## src/rtl/mem_arbiter_pkg.sv

```systemverilog
// Shared constants for the byte-wide memory arbiter: FSM states, access
// size codes, the IO region tag and requester identifiers.
package mem_arbiter_pkg;

    typedef enum logic [1:0] {
        ST_IDLE  = 2'd0,
        ST_IF_RD = 2'd1,
        ST_LS_RD = 2'd2,
        ST_LS_WR = 2'd3
    } arb_state_e;

    localparam logic [1:0] SZ_B = 2'b00;
    localparam logic [1:0] SZ_H = 2'b01;
    localparam logic [1:0] SZ_W = 2'b10;

    // addr[17:16] value that selects the memory-mapped IO window
    localparam logic [1:0] IO_REGION_HI = 2'b11;

    typedef enum logic {
        GNT_IF = 1'b0,
        GNT_LS = 1'b1
    } gnt_e;

    // Number of byte beats for an LSB access size; unused code 11 behaves as a word
    function automatic logic [2:0] size_to_len(input logic [1:0] sz);
        case (sz)
            SZ_B:    return 3'd1;
            SZ_H:    return 3'd2;
            default: return 3'd4;
        endcase
    endfunction

endpackage

```

## src/rtl/mem_byte_lane.sv

```systemverilog
// Byte lane steering: picks the outgoing store byte and merges an incoming
// read byte into the 32-bit little-endian assembly word.
module mem_byte_lane
    import mem_arbiter_pkg::*;
(
    input  logic [31:0] wdata_i,
    input  logic [1:0]  wsel_i,
    output logic [7:0]  wbyte_o,
    input  logic [31:0] acc_i,
    input  logic [1:0]  rsel_i,
    input  logic [7:0]  din_i,
    output logic [31:0] acc_o
);

    // Store path: select byte wsel_i of the store word
    always_comb begin
        case (wsel_i)
            2'd0:    wbyte_o = wdata_i[7:0];
            2'd1:    wbyte_o = wdata_i[15:8];
            2'd2:    wbyte_o = wdata_i[23:16];
            default: wbyte_o = wdata_i[31:24];
        endcase
    end

    // Read path: overwrite lane rsel_i of the accumulator with the RAM byte
    always_comb begin
        acc_o = acc_i;
        case (rsel_i)
            2'd0:    acc_o[7:0]   = din_i;
            2'd1:    acc_o[15:8]  = din_i;
            2'd2:    acc_o[23:16] = din_i;
            default: acc_o[31:24] = din_i;
        endcase
    end

endmodule

```

## src/rtl/mem_arbiter.sv

```systemverilog
// Shares the single byte-wide RAM/IO port between instruction fetch and the
// load/store buffer. Each request becomes 1, 2 or 4 byte beats; requesters
// alternate when both are waiting, and speculative reads abort on flush.
module mem_arbiter
    import mem_arbiter_pkg::*;
#(
    parameter int         ADDR_W = 32,
    parameter logic [1:0] IO_HI  = IO_REGION_HI
) (
    input  logic              clk_in,
    input  logic              rst_in,
    input  logic              rdy_in,
    input  logic              rob_clear_up,
    input  logic              if_req,
    input  logic [ADDR_W-1:0] if_addr,
    output logic              if_ready,
    output logic [31:0]       if_data,
    input  logic              ls_req,
    input  logic              ls_wr,
    input  logic [1:0]        ls_size,
    input  logic [ADDR_W-1:0] ls_addr,
    input  logic [31:0]       ls_wdata,
    output logic              ls_ready,
    output logic [31:0]       ls_rdata,
    input  logic [7:0]        mem_din,
    output logic [7:0]        mem_dout,
    output logic [ADDR_W-1:0] mem_a,
    output logic              mem_wr,
    input  logic              io_buffer_full
);

    arb_state_e        state_q, state_d;
    gnt_e              last_q, last_d;
    logic [2:0]        cnt_q, cnt_d;
    logic [2:0]        len_q, len_d;
    logic [ADDR_W-1:0] base_q, base_d;
    logic [ADDR_W-1:0] mem_a_q, mem_a_d;
    logic [31:0]       wdata_q, wdata_d;
    logic [31:0]       acc_q, acc_d;
    logic [31:0]       if_data_q, if_data_d;
    logic [31:0]       ls_rdata_q, ls_rdata_d;
    logic [7:0]        mem_dout_q, mem_dout_d;
    logic              mem_wr_q, mem_wr_d;
    logic              if_ready_q, if_ready_d;
    logic              ls_ready_q, ls_ready_d;

    logic              if_elig, ls_elig, ls_io_block;
    logic              grant_if, grant_ls;
    logic              last_beat;
    logic [ADDR_W-1:0] next_addr;
    logic [31:0]       lane_wdata, acc_ins;
    logic [1:0]        lane_wsel, lane_rsel;
    logic [7:0]        lane_wbyte;

    // A requester whose ready pulse is still high has already been served.
    assign if_elig     = if_req && !if_ready_q;
    assign ls_io_block = ls_wr && (ls_addr[17:16] == IO_HI) && io_buffer_full;
    assign ls_elig     = ls_req && !ls_ready_q && !ls_io_block;
    assign grant_if    = if_elig && (!ls_elig || (last_q == GNT_LS));
    assign grant_ls    = ls_elig && (!if_elig || (last_q == GNT_IF));

    assign last_beat = (cnt_q == len_q);
    assign next_addr = base_q + ADDR_W'(cnt_q);

    // Byte 0 of a store leaves on the grant edge, straight from the request port.
    assign lane_wdata = (state_q == ST_IDLE) ? ls_wdata : wdata_q;
    assign lane_wsel  = (state_q == ST_IDLE) ? 2'd0 : cnt_q[1:0];
    assign lane_rsel  = cnt_q[1:0] - 2'd1;

    mem_byte_lane u_lane (
        .wdata_i (lane_wdata),
        .wsel_i  (lane_wsel),
        .wbyte_o (lane_wbyte),
        .acc_i   (acc_q),
        .rsel_i  (lane_rsel),
        .din_i   (mem_din),
        .acc_o   (acc_ins)
    );

    // Next-state logic: arbitration in IDLE, byte sequencing in the access states
    always_comb begin
        state_d    = state_q;
        last_d     = last_q;
        cnt_d      = cnt_q;
        len_d      = len_q;
        base_d     = base_q;
        mem_a_d    = mem_a_q;
        wdata_d    = wdata_q;
        acc_d      = acc_q;
        if_data_d  = if_data_q;
        ls_rdata_d = ls_rdata_q;
        mem_dout_d = mem_dout_q;
        mem_wr_d   = mem_wr_q;
        if_ready_d = 1'b0;
        ls_ready_d = 1'b0;
        case (state_q)
            ST_IDLE: begin
                if (!rob_clear_up) begin
                    if (grant_if) begin
                        state_d = ST_IF_RD;
                        last_d  = GNT_IF;
                        base_d  = if_addr;
                        mem_a_d = if_addr;
                        len_d   = 3'd4;
                        cnt_d   = 3'd1;
                        acc_d   = '0;
                    end else if (grant_ls) begin
                        last_d  = GNT_LS;
                        base_d  = ls_addr;
                        mem_a_d = ls_addr;
                        len_d   = size_to_len(ls_size);
                        cnt_d   = 3'd1;
                        acc_d   = '0;
                        wdata_d = ls_wdata;
                        if (ls_wr) begin
                            state_d    = ST_LS_WR;
                            mem_wr_d   = 1'b1;
                            mem_dout_d = lane_wbyte;
                        end else begin
                            state_d = ST_LS_RD;
                        end
                    end
                end
            end
            ST_IF_RD, ST_LS_RD: begin
                if (rob_clear_up) begin
                    state_d = ST_IDLE;
                end else begin
                    acc_d = acc_ins;
                    if (last_beat) begin
                        state_d = ST_IDLE;
                        if (state_q == ST_IF_RD) begin
                            if_data_d  = acc_ins;
                            if_ready_d = 1'b1;
                        end else begin
                            ls_rdata_d = acc_ins;
                            ls_ready_d = 1'b1;
                        end
                    end else begin
                        mem_a_d = next_addr;
                        cnt_d   = cnt_q + 3'd1;
                    end
                end
            end
            default: begin
                // Stores are committed, so a flush does not interrupt them.
                if (last_beat) begin
                    state_d    = ST_IDLE;
                    mem_wr_d   = 1'b0;
                    ls_ready_d = 1'b1;
                end else begin
                    mem_a_d    = next_addr;
                    mem_dout_d = lane_wbyte;
                    cnt_d      = cnt_q + 3'd1;
                end
            end
        endcase
    end

    // State and registered outputs; everything freezes while rdy_in is low
    always_ff @(posedge clk_in or negedge rst_in) begin
        if (!rst_in) begin
            state_q    <= ST_IDLE;
            last_q     <= GNT_LS;
            cnt_q      <= '0;
            len_q      <= '0;
            base_q     <= '0;
            mem_a_q    <= '0;
            wdata_q    <= '0;
            acc_q      <= '0;
            if_data_q  <= '0;
            ls_rdata_q <= '0;
            mem_dout_q <= '0;
            mem_wr_q   <= 1'b0;
            if_ready_q <= 1'b0;
            ls_ready_q <= 1'b0;
        end else if (rdy_in) begin
            state_q    <= state_d;
            last_q     <= last_d;
            cnt_q      <= cnt_d;
            len_q      <= len_d;
            base_q     <= base_d;
            mem_a_q    <= mem_a_d;
            wdata_q    <= wdata_d;
            acc_q      <= acc_d;
            if_data_q  <= if_data_d;
            ls_rdata_q <= ls_rdata_d;
            mem_dout_q <= mem_dout_d;
            mem_wr_q   <= mem_wr_d;
            if_ready_q <= if_ready_d;
            ls_ready_q <= ls_ready_d;
        end
    end

    assign if_ready = if_ready_q;
    assign ls_ready = ls_ready_q;
    assign if_data  = if_data_q;
    assign ls_rdata = ls_rdata_q;
    assign mem_a    = mem_a_q;
    assign mem_dout = mem_dout_q;
    // A paused cycle must never write, even mid-store.
    assign mem_wr   = mem_wr_q & rdy_in;

endmodule

```

## config.mk

```make
export PLATFORM = ihp-sg13g2
export DESIGN_NAME = mem_arbiter
export DESIGN_NICKNAME = d
export VERILOG_FILES = /design/src/rtl/mem_arbiter_pkg.sv /design/src/rtl/mem_byte_lane.sv /design/src/rtl/mem_arbiter.sv
export SDC_FILE = /design/constraint.sdc
export NUM_CORES = 1
export LEC_CHECK = 0
export BUFFER_PORTS_ARGS = -buffer_cell sg13g2_buf_1
export CAP_MARGIN = 5
export CORE_ASPECT_RATIO = 1.1
export CORE_MARGIN = 30
export CORE_UTILIZATION = 55
export CTS_BUF_LIST = sg13g2_buf_2 sg13g2_buf_4 sg13g2_buf_8
export CTS_CLUSTER_SIZE = 4
export DETAILED_ROUTE_END_ITERATION = 6
export GPL_ROUTABILITY_DRIVEN = 0
export MAX_ROUTING_LAYER = Metal4
export PLACE_DENSITY = 0.82
export SLEW_MARGIN = 20
export SYNTH_ARGS = -nofsm -noshare
export SYNTH_HDL_FRONTEND = slang
export SYNTH_SLANG_ARGS = --single-unit
```

## constraint.sdc

```tcl
create_clock -name clk_in -period 1.7 [get_ports clk_in]
set_input_delay 0.255 -clock clk_in [delete_from_list [all_inputs] [get_ports clk_in]]
set_output_delay 0.255 -clock clk_in [all_outputs]
set_load 0.01 [all_outputs]
```

==> key figures, run 1 <==
Timing
  • WHS: about 0.14 ns
  • FMAX: 648.2 MHz
  • Tcrit/Tclk final: between 90% and 100%
  • Final Hold Fails: 0
  • Max transition margin: around four fifths
  • Max-fanout violation count: 0
  • Setup TNS: 0 ns
  • Min Tclk post-route: approximately 1.5 ns
  • # setup viols final: 0
  • PnR worst setup slack: roughly 0.16 ns
  • Actual slew at the worst max-slew pin: around 0.47 ns
  • Pins Over Slew Limit: 0
  • Worst Clk Skew: about 0.0099 ns
  • RSZ-0062 raised after global routing: no

Worst setup path
  • Worst R2R Start: base_q[5]
  • Register-to-Register Path Depth: 6
  • Startpoint types: flop
  • Worst Path Arrival: around 1.7 ns
  • Worst-path maximum fanout: 7
  • Crit Reg-Reg Endpoint: mem_a[28]
  • Setup CP Type: reg -> reg
  • Endpoint type of the worst setup path: flop
  • Worst R2R Setup Slack: ~0.16 ns
  • Required time of the critical path: 1.84 ns

Global routing
  • Global Route Usage Sum: roughly an eighth
  • Initial antenna violation count: 0
  • Global-route wire length before repair: just under 60000 microns
  • Grt total ovfl: 0
  • Vias in the first global route: between 7000 and 8000
  • Pin count of the biggest net entering global routing: 9

Final layout
  • Fin nets: ~1300
  • Layout fillers: between 1000 and 1500
  • Most common cell after layout, fill and taps aside: buf_1
  • Sequential cell area: a little over 10000 sq um
  • Inserted Diodes: 0
  • Fin util: between 60% and 70%
  • Fraction of layout cells with a size suffix above 1: 8.383%
  • Most frequent cells in the layout: 306 x buf_1, 212 x dfrbpq_1, 200 x mux2_1, 83 x o21ai_1, 83 x nand2_1
  • Area occupied by multi-input gates: slightly above 7000 sq um
  • Area Overhead vs Synth: 19.27%

Floorplan
  • Core Area: 32840 sq um
  • Die width: 234.1 microns
  • Well-Tap Cells: 0
  • Die height: roughly 250 microns
  • IO Count: approximately 220
  • Site Rows: 50
  • Die Area: roughly 60000 sq um
  • Initial core utilization: about 56%

Clock network
  • TritonCTS sink count: around 210
  • CTS H-tree depth: 3
  • Cts bufs inserted: 62
  • Worst-Skew Late Latency: between 0.2 and 0.3 ns
  • Clock root buffer: buf_8
  • Hold-fix buffers, CTS: 0
  • Clock-pin transition on the worst setup and hold timing paths: 0.02 ns
  • Clock tree buffer depth: 3
  • CTS tree: built

Route
  • Metal2 wire length: approximately 20000 microns
  • Vias: between 7000 and 8000
  • Top layer in use: Metal4
  • WL Metal4: about 840 microns
  • Post-route ant nets: 0
  • Drt via density: between 6 and 7
  • Final wirelength: a little under 40000 microns
  • WL/cell: 33.28 microns
  • WL Metal3: about 18000 microns
  • DRC marker count from the first detailed-route iteration: between 300 and 400
  • DRC violations left: 0
  • TritonRoute pass-1 iters: 4

Synth
  • Mapped Nets: 960
  • Yosys warns: 1
  • Area leader, netlist: dfrbpq_1
  • Seq/Total Area, Yosys: 56.61%
  • Netlist Area Pre-Place: between 15000 and 20000 sq um
  • Cells after Synth: 846
  • Main combinational cell family by area after synthesis: multiplexers
  • Area contributors post-synth: dfrbpq_1 57%, mux2_1 20%, o21ai_1 4.1%
  • Mux contribution to synthesized area: 21.44%
  • Netlist cell types: 32
  • Register bit total from synthesis: roughly 210
  • Compound-cell area share of the yosys netlist: 7.116%
  • Post-synthesis simple-gate area fraction: 7.774%
  • Mean area per synthesized cell: roughly 22 sq um
  • XOR/XNOR share of the synthesized area: 2.928%
  • Post-synth top area share: between 50% and 60%

Power
  • Pwr per Cell Area: 880.9 nW/um^2
  • Lkg Pwr: roughly 850 nW
  • Peak supply drop: around 10 mV

Placement
  • Placed wire-length estimate: between 30000 and 40000 microns
  • Dpl ws: 0.02481 ns
  • I/O Buffers: 220

Flow run
  • Max cap viols: 0

Worst hold path
  • Hold Crit Class: in -> reg
  • WHS Path Cells: 2
  • Worst Hold Endpoint: len_q[0]
  • HP Start: ls_size[0]

Outcome
  • Status: completed
[state kept, by name, summed over array words and instances, names as in the netlist]
name / cells
if_data: 32
len_q: 3
wdata_q: 32
state_q: 2
ls_ready: 1
mem_a: 32
cnt_q: 3
if_ready: 1
acc_q: 32
base_q: 32
mem_wr_q: 1
mem_dout: 8
last_q: 1
ls_rdata: 32
[how the worst max path moves through the flow]
stage	startpoint	endpoint	slack, ns	depth (start not counted)
after floorplan	rdy_in	mem_a[25]	0.28	9
after global placement	if_req	mem_a[29]	0.06	10
after detailed placement	rob_clear_up	mem_a[8]	0.02	9
after CTS	cnt_q[1]	mem_a[28]	0.11	6
after global routing	base_q[5]	mem_a[28]	0.01	6
final	base_q[5]	mem_a[28]	0.16	6
[routing by layer]
metal	track usage [%]	vias to the layer above
Metal3	14.33	118
Metal4	0.08273	0
Metal1	-	3823
Metal5	-	-
Metal2	21.43	3395
[cells by family (layout without fill, tap and decap cells)]
group | Yosys count | in the layout
flops | 212 | 212
mux | 208 | 208
simple gates | 165 | 165
compound gates | 134 | 134
buf+inv | 90 | 425
xor+xnor | 37 | 37
[final cells by class]
cell class,instances,share of cell area [%]
repair buffers,334,11.94
clock buffers,65,7.007
flip-flops and latches,212,47.47
inverters,26,0.6468
multi-input cells,544,32.94
[report_power, final]
group          switching [mW]  internal (mW)
clock network            1.47           2.79
registers               0.783           9.44
logic                    2.44           2.35
[synthesized netlist by cell type]
| cell type | number |
|---|---|
| a21o_1 | 8 |
| a21oi_1 | 15 |
| a221oi_1 | 3 |
| a22oi_1 | 25 |
| and2_1 | 7 |
| and2_2 | 1 |
| and3_1 | 7 |
| and4_1 | 6 |
| buf_1 | 35 |
| buf_16 | 1 |
| buf_2 | 20 |
| buf_4 | 6 |
| buf_8 | 2 |
| dfrbpq_1 | 212 |
| inv_1 | 26 |
| mux2_1 | 200 |
| mux4_1 | 8 |
| nand2_1 | 83 |
| nand2_2 | 1 |
| nand2b_1 | 6 |
| nand3_1 | 10 |
| nand3b_1 | 1 |
| nand4_1 | 13 |
| nor2_1 | 15 |
| nor2b_1 | 5 |
| nor2b_2 | 1 |
| nor3_1 | 4 |
| nor3_2 | 2 |
| o21ai_1 | 83 |
| or2_1 | 3 |
| xnor2_1 | 20 |
| xor2_1 | 17 |
[critical path, cell delays in order, from the launching register on]
cell	delay [ns]
dfrbpq_1	0.23
nand4_1	0.20
nor3_2	0.24
and4_1	0.30
nand3_1	0.14
xnor2_1	0.13
a221oi_1	0.16
[timing repair]
item / 4_1_cts / 5_1_grt
endpoints found under the setup margin: 0 / 3
gates resized for setup: 0 / 1
setup buffers: 0 / 2
[stage by stage]
stage | power [mW] | std cells | cell area, sq um
6_report | 19.27 | 1181 | 21880
5_1_grt | 20.18 | 1181 | 21880
4_1_cts | 19.32 | 1179 | 21860
3_5_place_dp | 15.05 | 1114 | 20330
3_3_place_gp | 14.88 | 1114 | 20330
2_1_floorplan | 13.42 | 846 | 18350
No activity file was read; power rests on OpenSTA's default activity.
==> run 2, diff against run 1 <==
--- a/config.mk
+++ b/config.mk
@@ -15,7 +15,8 @@
 export DETAILED_ROUTE_END_ITERATION = 6
 export GPL_ROUTABILITY_DRIVEN = 0
 export MAX_ROUTING_LAYER = Metal4
-export PLACE_DENSITY = 0.82
+export PLACE_DENSITY = 0.85
+export SETUP_SLACK_MARGIN = 0.3
 export SLEW_MARGIN = 20
 export SYNTH_ARGS = -nofsm -noshare
 export SYNTH_HDL_FRONTEND = slang
==> run 2 against run 1 <==
  * Sequential share of layout area shrank 1.1 points
  * Design area grew 2.6%
  * Routed wire length grew 3.7%
  * Worst hold slack gained 0.016 ns
  * Final cell count grew 4.3%
  * Critical path depth grew 1
  * Register-to-register slack gained 0.16 ns
  * Critical endpoint is now mem_a[31]
  * Largest power group unchanged
==> key figures, run 2 (synthesis gave the netlist of run 1 again) <==
Outcome
  • Status: completed

Worst setup path
  • Worst path cell trace: and3_1 > and4_2 > and4_2 > buf_1 > nand3_1 > xor2_1 > o21ai_1
  • Register-to-Register Path Depth: 7 (+1)
  • Cell repeated most along the worst path: and4_2
  • Largest delay share family, worst path: simple AND/OR/NAND/NOR gates
  • Endpoint type of the worst setup path: flop
  • Startpoint types: flop
  • Setup CP Type: reg -> reg
  • Required time of the critical path: 1.85 ns (about the same)
  • CP max stage cell: dfrbpq_1
  • Worst R2R Setup Slack: 0.32 ns (+0.16 ns)
  • Worst-path maximum fanout: 5 (-2)
  • Crit Reg-Reg Endpoint: mem_a[31]
  • Crit path largest cell delay: 0.23 ns (-0.07 ns)
  • Worst R2R Start: base_q[12]
  • Crit path from: base_q[12]
  • Crit path buf inv count: 1 (+1)
  • Worst Path Arrival: 1.54 ns (-0.14 ns)

Timing
  • Pins Over Slew Limit: 0 (unchanged)
  • Max transition margin: 85.26% (+3.9 points)
  • Actual slew at the worst max-slew pin: 0.3696 ns (-0.09769 ns)
  • Max-fanout violation count: 0 (unchanged)
  • WHS: 0.1541 ns (+0.01556 ns)
  • Tcrit/Tclk final: 81.45% (-9.3 points)
  • FMAX: 722.2 MHz (+11%)
  • Setup TNS: 0 ns (unchanged)
  • RSZ-0062 raised after global routing: yes
  • Min Tclk post-route: 1.385 ns (-0.1581 ns)
  • Final Hold Fails: 0 (unchanged)
  • # setup viols final: 0 (unchanged)
  • PnR worst setup slack: 0.3153 ns (+0.1581 ns)
  • Worst Clk Skew: 0.006517 ns (-0.003366 ns)

Route
  • DRC marker count from the first detailed-route iteration: 434 (+17%)
  • Vias: 7652 (+4.3%)
  • TritonRoute pass-1 iters: 5 (+1)
  • DRC violations left: 0 (unchanged)
  • WL/cell: 33.10 microns (-0.55%)
  • Drt via density: 6.211 (about the same)
  • Final wirelength: 40780 microns (+3.7%)
  • Post-route ant nets: 0 (unchanged)

Floorplan
  • IO Count: 221 (unchanged)
  • Die width: 234.1 microns (unchanged)
  • Initial core utilization: 55.86% (unchanged)
  • Die height: 251.5 microns (unchanged)
  • Core Area: 32840 sq um (unchanged)
  • Die Area: 58900 sq um (unchanged)
  • Well-Tap Cells: 0 (unchanged)
  • Site Rows: 50 (unchanged)

Final layout
  • Layout fillers: 1419 (-4.1%)
  • Fraction of layout cells with a size suffix above 1: 12.09% (+3.7 points)
  • Inserted Diodes: 0 (unchanged)
  • Sequential cell area: 10400 sq um (+0.16%)
  • Most frequent cells in the layout: 329 x buf_1, 203 x dfrbpq_1, 200 x mux2_1, 83 x o21ai_1, 81 x nand2_1
  • Area occupied by multi-input gates: 7243 sq um (+0.50%)
  • Fin nets: 1345 (+3.9%)
  • Fin cells: 1232 (+4.3%)
  • Area Overhead vs Synth: 22.35%
  • Fin util: 68.35% (+1.7 points)
  • Final instance area: 22450 sq um (+2.6%)
  • Most common cell after layout, fill and taps aside: buf_1

Placement
  • Placed instance area: 20380 sq um (+0.24%)
  • Dpl ws: 0.01868 ns (-0.006139 ns)
  • I/O Buffers: 220 (unchanged)
  • Placed insts: 1121 (+0.63%)
  • Placed wire-length estimate: 31730 microns (+1.7%)

Clock network
  • TritonCTS sink count: 212 (unchanged)
  • Clock tree buffer depth: 3 (unchanged)
  • Cts bufs inserted: 62 (unchanged)
  • Clock-pin transition on the worst setup and hold timing paths: 0.02 ns (about the same)
  • CTS H-tree depth: 3 (unchanged)
  • Clock root buffer: buf_8
  • CTS tree: built
  • Hold-fix buffers, CTS: 0 (unchanged)
  • Worst-Skew Late Latency: 0.29 ns (about the same)

Global routing
  • Pin count of the biggest net entering global routing: 9 (unchanged)
  • Grt total ovfl: 0 (unchanged)
  • Global Route Usage Sum: 12.46% (+0.30 points)
  • Initial antenna violation count: 0 (unchanged)
  • Vias in the first global route: 8103 (+2.7%)
  • Global-route wire length before repair: 59740 microns (+2.0%)

Power
  • Final Power: 19.63 mW (+1.8%)
  • Pwr per Cell Area: 874.4 nW/um^2 (-0.75%)
  • Lkg Pwr: 829.4 nW (-2.3%)
  • Peak supply drop: 9.118 mV (-8.6%)

Flow run
  • Max cap viols: 0 (unchanged)

Worst hold path
  • HP Start: ls_size[1]
  • Hold Crit Class: in -> reg
  • WHS Path Cells: 3 (+1)
  • Worst Hold Endpoint: len_q[2]
-- run 2: cell types whose count changed in the layout (fill, tap and decap cells not counted), sizes merged --
cell / change
buf: +51
-- run 2: timing repair --
item / CTS / global route
endpoints found under the setup margin: 77 / 141
resized for setup: 11 / 38
setup buffers: 10 / 36
pin swaps: 6 / 24
-- run 2: worst max path at each step --
stage / to / slack (ns) / cells after the start
after floorplan: mem_a[11] / 0.29 / 9
after global placement: acc_q[10] / 0.13 / 6
after detailed placement: acc_q[11] / 0.02 / 6
after CTS: mem_a[28] / 0.30 / 8
after global routing: mem_a[31] / 0.23 / 7
final: mem_a[31] / 0.32 / 7
-- run 2: worst reg2reg max path, stage delays in order, from the launching register on --
cell,delay [ns]
dfrbpq_1,0.23
and3_1,0.16
and4_2,0.22
and4_2,0.23
buf_1,0.09
nand3_1,0.10
xor2_1,0.12
o21ai_1,0.10
-- run 2: report_power, final --
group / switching (mW) / internal, mW
clock: 1.47 / 2.79
combinational: 2.54 / 2.59
sequential: 0.775 / 9.46
-- run 2: routing by layer --
| layer | part of all wire [%] | track usage, % | vias to the layer above | routed length, microns |
|---|---|---|---|---|
| Metal3 | 46 | 14.94 | 224 | 18830 |
| Metal2 | 50 | 21.35 | 3498 | 20400 |
| Metal1 | - | - | 3930 | - |
| Metal5 | 0 | - | - | 0 |
| Metal4 | 3.8 | 0.3610 | 0 | 1543 |
-- run 2: area by class of cell --
class                      count  share of cell area [%]
inverter                      26                  0.6305
timing repair buffer         385                   13.93
multi-input combinational    544                   32.27
sequential                   212                   46.34
clock buffer                  65                   6.831
==> run 3, diff against run 2 <==
--- a/config.mk
+++ b/config.mk
@@ -9,13 +9,13 @@
 export CAP_MARGIN = 5
 export CORE_ASPECT_RATIO = 1.1
 export CORE_MARGIN = 30
-export CORE_UTILIZATION = 55
+export CORE_UTILIZATION = 51
 export CTS_BUF_LIST = sg13g2_buf_2 sg13g2_buf_4 sg13g2_buf_8
 export CTS_CLUSTER_SIZE = 4
 export DETAILED_ROUTE_END_ITERATION = 6
 export GPL_ROUTABILITY_DRIVEN = 0
 export MAX_ROUTING_LAYER = Metal4
-export PLACE_DENSITY = 0.85
+export PLACE_DENSITY = 0.83
 export SETUP_SLACK_MARGIN = 0.3
 export SLEW_MARGIN = 20
 export SYNTH_ARGS = -nofsm -noshare
==> constraint.sdc (replaced) <==
create_clock -name clk_in -period 1.2 [get_ports clk_in]
set_input_delay 0.18 -clock clk_in [delete_from_list [all_inputs] [get_ports clk_in]]
set_output_delay 0.18 -clock clk_in [all_outputs]
set_load 0.01 [all_outputs]
==> run 3 against run 2 <==
  * The flow now finishes with violations (negative setup slack)
  * Register-to-register slack got worse by 0.46 ns
  * Sequential share of layout area down 4.4 points
  * Sequential power rose by 42%
  * Maximum frequency rose by 3.3%
  * Highest routed layer unchanged
  * Utilization rose by 1.6 points
  * Routed wire length grew 17%
  * Power rose by 53%
==> key figures, run 3 (synthesis gave the netlist of run 1 again) <==
Final layout
  • Fin cells: 1336 (+8.4%)
  • Fin nets: 1444 (+7.4%)
  • Fin util: 69.99% (+1.6 points)
  • Inserted Diodes: 0 (unchanged)
  • Layout fillers: 1412 (-0.49%)
  • Final instance area: 24830 sq um (+11%)
  • Area Overhead vs Synth: 35.35%
  • Most frequent cells in the layout: 344 x buf_1, 201 x dfrbpq_1, 196 x mux2_1, 107 x buf_8, 83 x o21ai_1
  • Most common cell after layout, fill and taps aside: buf_1
  • Fraction of layout cells with a size suffix above 1: 22.53% (+10 points)

Timing
  • Pins Over Slew Limit: 0 (unchanged)
  • # setup viols final: 134 (+134)
  • Max-fanout violation count: 0 (unchanged)
  • FMAX: 746.2 MHz (+3.3%)
  • Actual slew at the worst max-slew pin: 0.2626 ns (-0.1071 ns)
  • Tcrit/Tclk final: 111.7% (+30 points)
  • Worst Clk Skew: 0.01455 ns (+0.008037 ns)
  • Max transition margin: 89.53% (+4.3 points)
  • Final Hold Fails: 0 (unchanged)
  • RSZ-0062 raised after global routing: yes
  • Min Tclk post-route: 1.340 ns (-0.04465 ns)
  • Setup TNS: -10.98 ns (-10.98 ns)
  • PnR worst setup slack: -0.1401 ns (-0.4553 ns)

Worst setup path
  • Worst Path Arrival: 1.49 ns (-0.05 ns)
  • Worst path cell trace: buf_2 > xor2_1 > nor3_2 > a221oi_1 > buf_4 > nand2_2 > buf_8 > buf_8 > o21ai_1
  • CP max stage cell: dfrbpq_2
  • Cell repeated most along the worst path: buf_8
  • Crit path buf inv count: 4 (+3)
  • Required time of the critical path: 1.35 ns (-0.50 ns)
  • Setup CP Type: reg -> reg
  • Worst-path maximum fanout: 7 (+2)
  • Crit path largest cell delay: 0.20 ns (-0.03 ns)
  • Startpoint types: flop
  • Largest delay share family, worst path: buffers and inverters
  • Endpoint type of the worst setup path: flop

Global routing
  • Grt total ovfl: 0 (unchanged)
  • Initial antenna violation count: 0 (unchanged)
  • Pin count of the biggest net entering global routing: 9 (unchanged)
  • Global-route wire length before repair: 68990 microns (+15%)
  • Vias in the first global route: 8693 (+7.3%)
  • Global Route Usage Sum: 13.56% (+1.1 points)

Flow run
  • Max cap viols: 0 (unchanged)

Power
  • Lkg Pwr: 908.5 nW (+9.5%)
  • Peak supply drop: 12.56 mV (+38%)
  • Pwr per Cell Area: 1212 nW/um^2 (+39%)

Route
  • TritonRoute pass-1 iters: 5 (unchanged)
  • DRC violations left: 0 (unchanged)
  • Final wirelength: 47620 microns (+17%)
  • Drt via density: 6.376 (+2.7%)
  • WL/cell: 35.65 microns (+7.7%)
  • Vias: 8519 (+11%)
  • DRC marker count from the first detailed-route iteration: 502 (+16%)
  • Post-route ant nets: 0 (unchanged)

Worst hold path
  • Hold Crit Class: in -> reg

Clock network
  • CTS tree: built
  • TritonCTS sink count: 212 (unchanged)
  • Worst-Skew Late Latency: 0.29 ns (about the same)
  • Cts bufs inserted: 62 (unchanged)
  • Clock root buffer: buf_8
  • CTS H-tree depth: 3 (unchanged)
  • Clock-pin transition on the worst setup and hold timing paths: 0.03 ns (about the same)
  • Clock tree buffer depth: 3 (unchanged)

Floorplan
  • Site Rows: 52 (+4.0%)
  • Initial core utilization: 51.71% (-4.1 points)
  • IO Count: 221 (unchanged)
  • Die height: 258.9 microns (+2.9%)
  • Die Area: 62360 sq um (+5.9%)
  • Die width: 240.8 microns (+2.9%)
  • Core Area: 35480 sq um (+8.0%)
  • Well-Tap Cells: 0 (unchanged)

Placement
  • Placed instance area: 21940 sq um (+7.7%)
  • I/O Buffers: 220 (unchanged)
  • Placed wire-length estimate: 34760 microns (+9.6%)
  • Dpl ws: -0.1765 ns (-0.1951 ns)
  • Placed insts: 1230 (+9.7%)

Outcome
  • Failing checks: negative setup slack
  • Status: finished, violations left
[run 3: final timing paths]
check                      startpoint          end  slack (ns)  cells past startpoint
min reg2reg                  mem_a[0]     mem_a[0]        0.28                      2
max in group asynchronous      rst_in    acc_q[22]        0.57                      4
max reg2reg                  cnt_q[1]    mem_a[19]       -0.14                      9
max                          cnt_q[1]    mem_a[19]       -0.14                      9
min in group asynchronous      rst_in  if_data[18]        0.30                      3
min                        ls_size[0]     len_q[0]        0.07                      2
[run 3: through the flow]
stage | power, mW | hold WS [ns]
6_report | 30.09 | 0.06573
5_1_grt | 31.26 | 0.03996
4_1_cts | 29.72 | 0.04912
3_5_place_dp | 22.75 | 0.2804
3_3_place_gp | 22.38 | 0.2740
2_1_floorplan | 19.43 | 0.2614
[run 3: cell type report]
| cell class | instances | area, sq um | area share, % |
|---|---|---|---|
| sequential | 212 | 10410 | 41.91 |
| multi-input combinational | 544 | 7468 | 30.08 |
| inverter | 26 | 143.3 | 0.5773 |
| clock buffer | 70 | 1579 | 6.357 |
| timing repair buffer | 484 | 5235 | 21.08 |
[run 3: report_power, final]
part | switching, mW | total (mW) | internal [mW]
Sequential | 1.10 | 14.5 | 13.4
Combinational | 4.45 | 9.34 | 4.89
Clock | 2.22 | 6.26 | 4.03
Total | 7.77 | 30.1 | 22.3
[run 3: metal layers]
metal   routed length [microns]  track usage (%)
Metal2                    25520            25.32
Metal5                        0                -
Metal3                    19890            14.58
Metal4                     2205           0.4672
[run 3: what timing repair did]
item	in CTS	in global routing
pin swaps	64	36
setup buffers	23	13
gates resized for setup	105	43
hold buffers	0	0
setup endpoints to repair	213	215
cloned	0	0
hold endpoints to repair	0	0
